$ cat src/rtl/cmd_word_serializer.sv
// Buffers non-zero 22-bit controller words in a small FIFO and emits the index
// of every set bit of each word, lowest first, over a valid/ready port.
module cmd_word_serializer #(
  parameter int DEPTH = 4
) (
  input  logic        clk,
  input  logic        rst,
  input  logic [21:0] in_vec,
  input  logic        in_strobe,
  output logic        out_valid,
  input  logic        out_ready,
  output logic [4:0]  out_idx,
  output logic        out_last,
  output logic [2:0]  count,
  output logic        full,
  output logic        ovf,
  output logic        dbg_state
);

  localparam int AW = (DEPTH > 1) ? $clog2(DEPTH) : 1;

  typedef enum logic {
    IDLE = 1'b0,
    EMIT = 1'b1
  } state_t;

  state_t          state, state_nxt;
  logic [21:0]     mem [DEPTH];
  logic [AW-1:0]   rd_ptr, wr_ptr;
  logic [21:0]     wrk, wrk_nxt;
  logic            pop, push, ovf_set, fifo_ne, word_nz;
  logic [4:0]      low_idx;
  logic            wrk_single;

  // Handshake: an index transfers on a rising edge where out_valid and
  // out_ready are both 1; out_idx/out_last stay stable while out_ready is 0.

  assign fifo_ne    = (count != 3'd0);
  assign full       = (count == 3'(DEPTH));
  assign word_nz    = (in_vec != 22'd0);
  assign wrk_single = (wrk != 22'd0) && ((wrk & (wrk - 22'd1)) == 22'd0);
  assign dbg_state  = state;

  // Scan downward so the lowest set bit is the last to win.
  always_comb begin
    low_idx = 5'd0;
    for (int i = 21; i >= 0; i--) begin
      if (wrk[i]) low_idx = 5'(i + 1);
    end
  end

  always_comb begin
    state_nxt = state;
    wrk_nxt   = wrk;
    pop       = 1'b0;
    out_valid = 1'b0;
    out_idx   = 5'd0;
    out_last  = 1'b0;
    case (state)
      IDLE: begin
        if (fifo_ne) begin
          pop       = 1'b1;
          wrk_nxt   = mem[rd_ptr];
          state_nxt = EMIT;
        end
      end
      EMIT: begin
        out_valid = 1'b1;
        out_idx   = low_idx;
        out_last  = wrk_single;
        if (out_ready) begin
          if (!wrk_single) begin
            wrk_nxt = wrk & (wrk - 22'd1);
          end else if (fifo_ne) begin
            pop     = 1'b1;
            wrk_nxt = mem[rd_ptr];
          end else begin
            wrk_nxt   = 22'd0;
            state_nxt = IDLE;
          end
        end
      end
      default: state_nxt = IDLE;
    endcase
  end

  // A full FIFO still accepts a word when the head leaves on the same edge.
  assign push    = in_strobe && word_nz && (!full || pop);
  assign ovf_set = in_strobe && word_nz && full && !pop;

  always_ff @(posedge clk or posedge rst) begin
    if (rst) begin
      state  <= IDLE;
      wrk    <= 22'd0;
      rd_ptr <= '0;
      wr_ptr <= '0;
      count  <= 3'd0;
      ovf    <= 1'b0;
    end else begin
      state <= state_nxt;
      wrk   <= wrk_nxt;
      if (pop)  rd_ptr <= rd_ptr + AW'(1);
      if (push) wr_ptr <= wr_ptr + AW'(1);
      case ({push, pop})
        2'b10:   count <= count + 3'd1;
        2'b01:   count <= count - 3'd1;
        default: count <= count;
      endcase
      if (ovf_set) ovf <= 1'b1;
    end
  end

  always_ff @(posedge clk) begin
    if (push && !rst) mem[wr_ptr] <= in_vec;
  end

endmodule

$ cat config.mk
export PLATFORM = asap7
export DESIGN_NAME = cmd_word_serializer
export DESIGN_NICKNAME = d
export VERILOG_FILES = /design/src/rtl/cmd_word_serializer.sv
export SDC_FILE = /design/constraint.sdc
export NUM_CORES = 1
export LEC_CHECK = 0
export BUFFER_PORTS_ARGS = -buffer_cell BUFx3_ASAP7_75t_R
export CAP_MARGIN = 0
export CORE_MARGIN = 1
export CORE_UTILIZATION = 35
export CORNER = TC
export DETAILED_ROUTE_END_ITERATION = 10
export PLACE_DENSITY = 0.51
export SKIP_CTS_REPAIR_TIMING = 1
export SYNTH_ARGS = -nofsm -noshare
export SYNTH_HDL_FRONTEND = slang
export SYNTH_SLANG_ARGS = --single-unit
$ cat constraint.sdc
# times in ps, capacitances in fF
create_clock -name clk -period 950 [get_ports clk]
set_input_delay 95 -clock clk [delete_from_list [all_inputs] [get_ports clk]]
set_output_delay 95 -clock clk [all_outputs]
set_load 10 [all_outputs]
==> flow_metrics.tcl, run 1 <==
set metrics [dict create \
    cts_tree "done" \
    drv_slew 0 \
    clk_latency_ps 84 \
    nets 768 \
    path_delay_family "simple AND/OR/NAND/NOR gates" \
    cts.path.max_buffers 2 \
    setup_tns_ps 0 \
    setup_viol 0 \
    coreArea_sq_um 256 \
    ys_warn_count 1 \
    p_per_area_nw_per_um2 10800 \
    path_depth 10 \
    cts.sinks 119 \
    crit_top_cell "AO21x2" \
    avgSynthCellArea_sq_um 0.131 \
    hold_violations 0 \
    path_cells "AND3x1 > AND4x2 > OA211x2 > AND5x2 > AND3x4 > AO21x2 > AND4x1 > BUFx3 > NOR2x1 > AO21x2" \
    io_buffers 38 \
    cap_violations 0 \
    dr.pass1.iters 4 \
    yosysSeqAreaShare_pct 40.9 \
    path_class "reg -> reg" \
    die_h_um 18.2 \
    cp.required_ps 1025 \
    cp_slowest_stage_delay_ps 142 \
    slew_headroom_pct 23.2 \
    synthFlopType "DFFHQNx1" \
    cpMaxStageDelayCell "AND4x1" \
    end_kind "register" \
    drc 0 \
    stdcell_count 873 \
    wl_m3_um 904 \
    reg2reg_depth 10 \
    cp_max_fo 32 \
    rsz0062_at_grt "no" \
    worstHoldPathCells 2 \
    power.total_mw 1.08 \
    gp_congestion 0.540 \
    reg2reg_slack_ps 278 \
    wl_m2_um 850 \
    fin_crit_ps 672 \
    antenna_left 0 \
    boundaryPins 39 \
    synthCells 700 \
    worst_pin_slew_ps 246 \
    max_freq_mhz 1490 \
    routed-wl-m4_um 122 \
    min_path_type "in -> reg" \
    async_flop_share_pct 26.1 \
    syn2layout_area_growth_pct 9.74 \
    post-route-period-util_pct 70.8 \
    drt_iter0_drc 101 \
    path_buf_inv 1 \
    p_leak_nw 80.8 \
    gr-total-overflow 0 \
    post_drt_wl_per_cell_um 2.19 \
    final_cell_mix "DFFHQNx1 (88), AO21x1 (82), INVx1 (68)" \
    worstSetupStartpointType "register" \
    finalWirelength_um 1910 \
    die_area_sq_um 330 \
    ys_seq_elements 119 \
    clockRootBuffer "BUFx4" \
    fp-row-count 59 \
    outcome "complete, no violations" \
    grt_pass1_vias 5782 \
    synth_area_sq_um 91.4 \
    grt_max_degree 71 \
    finalClockSkew_ps 5.71 \
    die_x_um 18.2 \
    yosysUniqueCellTypes 41 \
    grt_use_total_pct 7.14 \
    drive_gt1_share_pct 32.6 \
    ir_worst_vdd_v 0.00677 \
    hpwl_um 1280 \
    numCtsBuffers 17 \
    diodes 0 \
    clk_pin_slew_worst_paths_ps 15 \
    placed_cells 841 \
    num_vias 6402 \
    via_per_inst 7.33 \
    start_util_pct 35.7 \
    crit_arrival_ps 748 \
    cts.htree.levels 4 \
    final_common_cell "DFFHQNx1" \
    grt_pass1_wl_um 2970 \
]
cells in the mapped netlist (2+ instances only):
master / number / share of area (%)
DFFHQNx1: 88 / 28
AO21x1: 82 / 7.8
INVx1: 68 / 3.3
NAND2x1: 60 / 5.7
OA21x2: 56 / 6.3
NOR2x1: 49 / 4.7
AND3x1: 38 / 3.6
BUFx2: 36 / 2.9
OA211x2: 36 / 4.6
DFFASRHQNx1: 31 / 13
AND2x2: 30 / 2.9
AO21x2: 30 / 3.3
OAI22x1: 12 / 1.9
OAI21x1: 11 / 1.4
AND4x1: 9 / 1.0
AOI21x1: 7 / 0.89
BUFx3: 6 / 0.57
OR3x1: 5 / 0.48
XNOR2x2: 5 / 0.88
AND5x1: 4 / 0.51
BUFx12f: 4 / 1.1
BUFx6f: 4 / 0.64
OR2x2: 3 / 0.29
OR4x1: 3 / 0.33
AND5x2: 2 / 0.64
AO221x1: 2 / 0.32
AO32x1: 2 / 0.26
MAJx2: 2 / 0.29
OA22x2: 2 / 0.32
OR5x1: 2 / 0.26
cell type report:
| class | count | area [sq um] |
|---|---|---|
| clock inverter | 5 | 0.379 |
| fill | 1291 | 156 |
| inverter | 68 | 2.97 |
| tie | 31 | 1.36 |
| timing repair buffer | 44 | 3.85 |
| multi-input combinational | 461 | 46.1 |
| tap | 118 | 3.44 |
| sequential | 119 | 37.4 |
| clock buffer | 27 | 4.83 |
path summary, 6_finish.rpt:
path | from | endpoint
worst max-delay path | wrk[2] | mem[0][10]
worst min-delay path | in_vec[11] | mem[2][11]
worst max register to register | wrk[2] | mem[0][10]
worst min register to register | ovf | ovf
max in group asynchronous | rst | wr_ptr[0]
min in group asynchronous | rst | wrk[21]
power breakdown:
part | total, mW | internal, mW | leakage, nW | switching, mW
clock | 0.165 | 0.104 | 7.42 | 0.0614
combinational | 0.587 | 0.284 | 48.2 | 0.302
sequential | 0.331 | 0.268 | 25.1 | 0.0627
cells by family after synthesis:
| group | count (synthesis) | synth area share, % |
|---|---|---|
| compound gates | 245 | 28.1 |
| flops | 119 | 40.9 |
| xor+xnor | 5 | 0.877 |
| simple gates | 209 | 21.1 |
| other cells | 1 | 0.0478 |
| fa+ha+maj | 2 | 0.287 |
| buf+inv | 119 | 8.61 |
worst register-to-register path, stage by stage, from the launching register on:
cell,delay (ps)
DFFASRHQNx1,80
AND3x1,71
AND4x2,63
OA211x2,34
AND5x2,41
AND3x4,33
AO21x2,72
AND4x1,152
BUFx3,69
NOR2x1,22
AO21x2,27
registers in the layout, indices dropped and copies added, names as in the netlist:
name and flops:
wrk 22, wr_ptr 2, ovf 1, rd_ptr 2
dbg_state 1, count 3, mem 88
metal layers:
layer / part of all wire [%] / global-route usage, % / up-vias
M7: 0 / 0 / -
M6: 0 / 0 / 0
M5: 1.9 / 1.79 / 0
M4: 6.4 / 1.90 / 31
M3: 47 / 13.8 / 309
M2: 44 / 17.5 / 3612
M1: - / - / 2450
per-stage QoR:
stage | area (sq um) | worst slack, ps | hold WS [ps] | utilization, %
global placement | 95.1 | 302 | 55.9 | 37.1
floorplan | 92.7 | 507 | 53.8 | -
CTS | 100 | 285 | 34.3 | 39.1
finish | 100 | 278 | 36.5 | 39.1
detailed placement | 95.1 | 289 | 56.6 | 37.1
global route | 100 | 256 | 32.4 | 39.1
Note: power is estimated with default switching activity, not from simulation.
==> inputs of run 2 (changes only) <==
clock period = 630 ps   (was 950 ps; I/O delays follow)
==> run 2 against run 1 <==
Effect of this change:
- final cell count grew 0.11%
- core utilization increased by 0.31 points
- first-iteration DRC count increased by 40%
- non-clock buffer count is 3 higher
- clock skew grew 0.063 ps
- worst setup slack got worse by 190 ps
- total power increased by 53%
- count of clock-buffer cells in the layout is 1 lower
==> flow_metrics.tcl, run 2 (synthesized netlist as in run 1, its figures left out) <==
set metrics [dict create \
    outcome "complete, no violations" \
    setup_slack_ps 88.0 \
    slew_headroom_pct 15.6 \
    num_vias 6148 \
    cts_tree "done" \
    drive_gt1_share_pct 32.5 \
    hpwl_um 1260 \
    p_leak_nw 82.2 \
    grt_max_degree 71 \
    final_common_cell "DFFHQNx1" \
    finalWirelength_um 1890 \
    rsz0062_at_grt "no" \
    p_per_area_nw_per_um2 16400 \
    worstReg2RegEnd "mem[3][1]" \
    gp_congestion 0.529 \
    reg2reg_depth 11 \
    worst_pin_slew_ps 270 \
    die_x_um 18.2 \
    clk_latency_ps 84 \
    power.total_mw 1.65 \
    cts.path.max_buffers 2 \
    wl_m3_um 906 \
    hold_violations 0 \
    r2r-start "wrk[2]" \
    seqCellArea_sq_um 37.4 \
    via_per_inst 7.03 \
    nets 771 \
    gr-total-overflow 0 \
    clockRootBuffer "BUFx4" \
    grt_pass1_vias 5735 \
    drv_slew 0 \
    top_regs "mem x88, wrk x22, count x3" \
    grt_pass1_wl_um 2990 \
    die_area_sq_um 330 \
    wl_m2_um 851 \
    syn2layout_area_growth_pct 10.6 \
    clk_pin_slew_worst_paths_ps 15 \
    path_class "reg -> reg" \
    cts.sinks 119 \
    setup_tns_ps 0 \
    largest_reg_flops 88 \
    cp.required_ps 699 \
    setup_viol 0 \
    io_buffers 38 \
    ir_worst_vdd_v 0.0102 \
    dr.pass1.iters 4 \
    numCtsBuffers 17 \
    post-place-ws_ps 97.0 \
    max_freq_mhz 1850 \
    post-route-period-util_pct 86.0 \
    routed-wl-m4_um 97 \
    coreArea_sq_um 256 \
    n_fill_cell 1247 \
    fin_crit_ps 542 \
    antenna_left 0 \
    post_drt_wl_per_cell_um 2.16 \
    fp-row-count 59 \
    worstSetupStartpointType "register" \
    end_kind "register" \
    diodes 0 \
    finalClockSkew_ps 5.77 \
    cap_violations 0 \
    top_register "mem" \
    multi_input_area_sq_um 46.1 \
    drc 0 \
    drt_iter0_drc 141 \
    boundaryPins 39 \
    start_util_pct 35.7 \
    cp_max_fo 29 \
    crit_start "wrk[2]" \
    reg2reg_slack_ps 88 \
    grt_use_total_pct 7.18 \
    crit_arrival_ps 610 \
    die_h_um 18.2 \
    min_path_type "in -> reg" \
    crit_path_end "mem[3][1]" \
    cts.htree.levels 4 \
    final_cell_mix "DFFHQNx1 (88), AO21x1 (82), INVx1 (69)" \
]
run 2: where the power goes:
group / internal [mW] / leakage (nW) / switching (mW) / total (mW)
Sequential: 0.404 / 25.1 / 0.0937 / 0.498
Clock: 0.181 / 8.42 / 0.0926 / 0.274
Combinational: 0.429 / 48.6 / 0.455 / 0.884
Total: 1.01 / 82.2 / 0.641 / 1.65
run 2: per-layer routing:
layer / track usage, % / vias up / part of all wire, %
M7: 0 / - / 0
M6: 0 / 0 / 0
M5: 1.64 / 0 / 1.7
M4: 1.86 / 30 / 5.1
M3: 13.9 / 217 / 48
M2: 17.8 / 3447 / 45
M1: - / 2454 / -
run 2: how the worst min path moves through the flow:
stage,endpoint,cells past startpoint,startpoint
4_1_cts,mem[2][11],2,in_vec[11]
3_5_place_dp,ovf,1,ovf
3_3_place_gp,ovf,1,ovf
6_report,mem[2][11],2,in_vec[11]
2_1_floorplan,ovf,1,ovf
5_1_grt,mem[2][11],2,in_vec[11]
run 2: cell type report:
class,instances,area share (%)
Sequential cell,119,37.0
Inverter,68,2.94
Timing Repair Buffer,47,4.07
Clock inverter,4,0.260
Tie cell,31,1.34
Multi-Input combinational cell,461,45.6
Clock buffer,26,5.41
Tap cell,118,3.40
run 2: worst max-delay path, cell delays in order (launching register included):
cell and delay [ps]:
DFFASRHQNx1 82, AND3x1 71, AND4x2 61, OA211x2 32
AND5x2 41, AND3x4 33, AO21x2 28, BUFx3 47
NAND2x1 20, BUFx3 42, NAND2x1 23, OA21x2 24
run 2: stage by stage:
step           std cells  utilization [%]  hold WS [ps]  area (sq um)
3_3_place_gp         844             37.2          56.2          95.4
5_1_grt              874             39.4         0.259           101
3_5_place_dp         844             37.2          57.5          95.4
6_report             874             39.4          4.13           101
2_1_floorplan        730                -          53.8          92.7
4_1_cts              874             39.4          1.62           101
==> inputs of run 3 (changes only) <==
PLACE_DENSITY = 0.61   (was 0.51)
==> run 3 against run 2 <==
Effect of this change:
- clock power up 17%
- core utilization up 0.57 points
- die area unchanged
- combinational power about the same
- highest routed layer unchanged
- count of clock-buffer cells in the layout up 1
==> flow_metrics.tcl, run 3 (synthesized netlist as in run 1, its figures left out) <==
set metrics [dict create \
    nets 773 \
    grt_use_total_pct 6.81 \
    via_per_inst 7.02 \
    end_kind "register" \
    drive_gt1_share_pct 33.0 \
    drv_slew 0 \
    hpwl_um 1200 \
    cp_slowest_stage_delay_ps 80 \
    setup_slack_ps 76.0 \
    path_cells "AND3x1 > AND4x2 > OA211x2 > AND5x2 > AND3x4 > AO21x2 > AND4x1 > BUFx6f > NOR2x1 > AO21x2" \
    worst_pin_slew_ps 238 \
    fp-row-count 59 \
    final_common_cell "DFFHQNx1" \
    drc 0 \
    final_cell_mix "DFFHQNx1 (88), AO21x1 (82), INVx1 (68)" \
    setup_tns_ps 0 \
    gr-total-overflow 0 \
    hold_violations 0 \
    cts.path.max_buffers 2 \
    final_cell_area_sq_um 103 \
    cts_tree "done" \
    worstSetupStartpointType "register" \
    cts.htree.levels 4 \
    clk_latency_ps 83 \
    numCtsBuffers 17 \
    p_leak_nw 84.8 \
    finalWirelength_um 1800 \
    clockRootBuffer "BUFx4" \
    power.total_mw 1.70 \
    boundaryPins 39 \
    ir_worst_vdd_v 0.00697 \
    cpMaxStageDelayCell "DFFASRHQNx1" \
    post-place-ws_ps 88.6 \
    p_per_area_nw_per_um2 16600 \
    path_class "reg -> reg" \
    top_regs "mem x88, wrk x22, count x3" \
    coreArea_sq_um 256 \
    fin_crit_ps 554 \
    post-route-util_pct 40.0 \
    syn2layout_area_growth_pct 12.2 \
    io_buffers 38 \
    grt_pass1_vias 5501 \
    reg2reg_slack_ps 76 \
    top_register "mem" \
    antenna_left 0 \
    min_path_type "in -> reg" \
    gp_congestion 0.551 \
    die_x_um 18.2 \
    diodes 0 \
    drt_iter0_drc 145 \
    placed_cells 846 \
    outcome "complete, no violations" \
    num_vias 6164 \
    cp.required_ps 707 \
    start_util_pct 35.7 \
    clk_pin_slew_worst_paths_ps 15 \
    finalClockSkew_ps 5.04 \
    grt_pass1_wl_um 2850 \
    max_freq_mhz 1800 \
    cp_max_fo 35 \
    grt_max_degree 71 \
    cts.sinks 119 \
    die_area_sq_um 330 \
    post_drt_wl_per_cell_um 2.05 \
    holdWs_ps 5.07 \
    rsz0062_at_grt "no" \
    largest_reg_flops 88 \
    post-route-period-util_pct 87.9 \
    die_h_um 18.2 \
    slew_headroom_pct 25.5 \
    cap_violations 0 \
    place_area_sq_um 95.7 \
    crit_top_cell "AO21x2" \
    dr.pass1.iters 3 \
    setup_viol 0 \
    crit_arrival_ps 631 \
    stdcell_count 878 \
]
-- run 3: cell count changes in the layout (fill, tap and decap cells not counted), sizes merged --
cell  change
INV       +1
BUF       +3
-- run 3: power by group --
part | switching (mW) | internal [mW] | total (mW) | leakage (nW)
Clock | 0.0976 | 0.224 | 0.321 | 10.4
Sequential | 0.0908 | 0.404 | 0.495 | 25.1
Combinational | 0.454 | 0.430 | 0.884 | 49.3
-- run 3: critical path, delay by kind of cell (launching register included) --
family	cells	cell delay [ps]
buffers and inverters	1	50
DFF	1	80
and+or+nand+nor	6	296
AOI/OAI and AO/OA	3	103
-- run 3: path summary, 6_finish.rpt --
check,start,depth (start not counted),to
worst max-delay path,wrk[2],10,mem[0][8]
worst min-delay path,in_vec[9],2,mem[2][9]
worst max register to register,wrk[2],10,mem[0][8]
worst min register to register,ovf,1,ovf
max in group asynchronous,rst,3,wrk[8]
min in group asynchronous,rst,3,wr_ptr[0]
-- run 3: layout make-up --
class | count | area, sq um
inverters | 68 | 2.97
tie cells | 31 | 1.36
clock buffers | 27 | 6.53
multi-input cells | 461 | 46.1
repair buffers | 49 | 4.40
well taps | 118 | 3.44
clock inverters | 5 | 0.365
fillers | 1265 | 154
flip-flops and latches | 119 | 37.4
-- run 3: layer usage --
metal | global-route usage (%) | routed length [um] | vias up
M7 | 0 | 0 | -
M6 | 0 | 0 | 0
M5 | 1.58 | 31 | 0
M4 | 1.73 | 102 | 37
M3 | 13.0 | 836 | 256
M2 | 17.1 | 825 | 3411
M1 | - | - | 2460
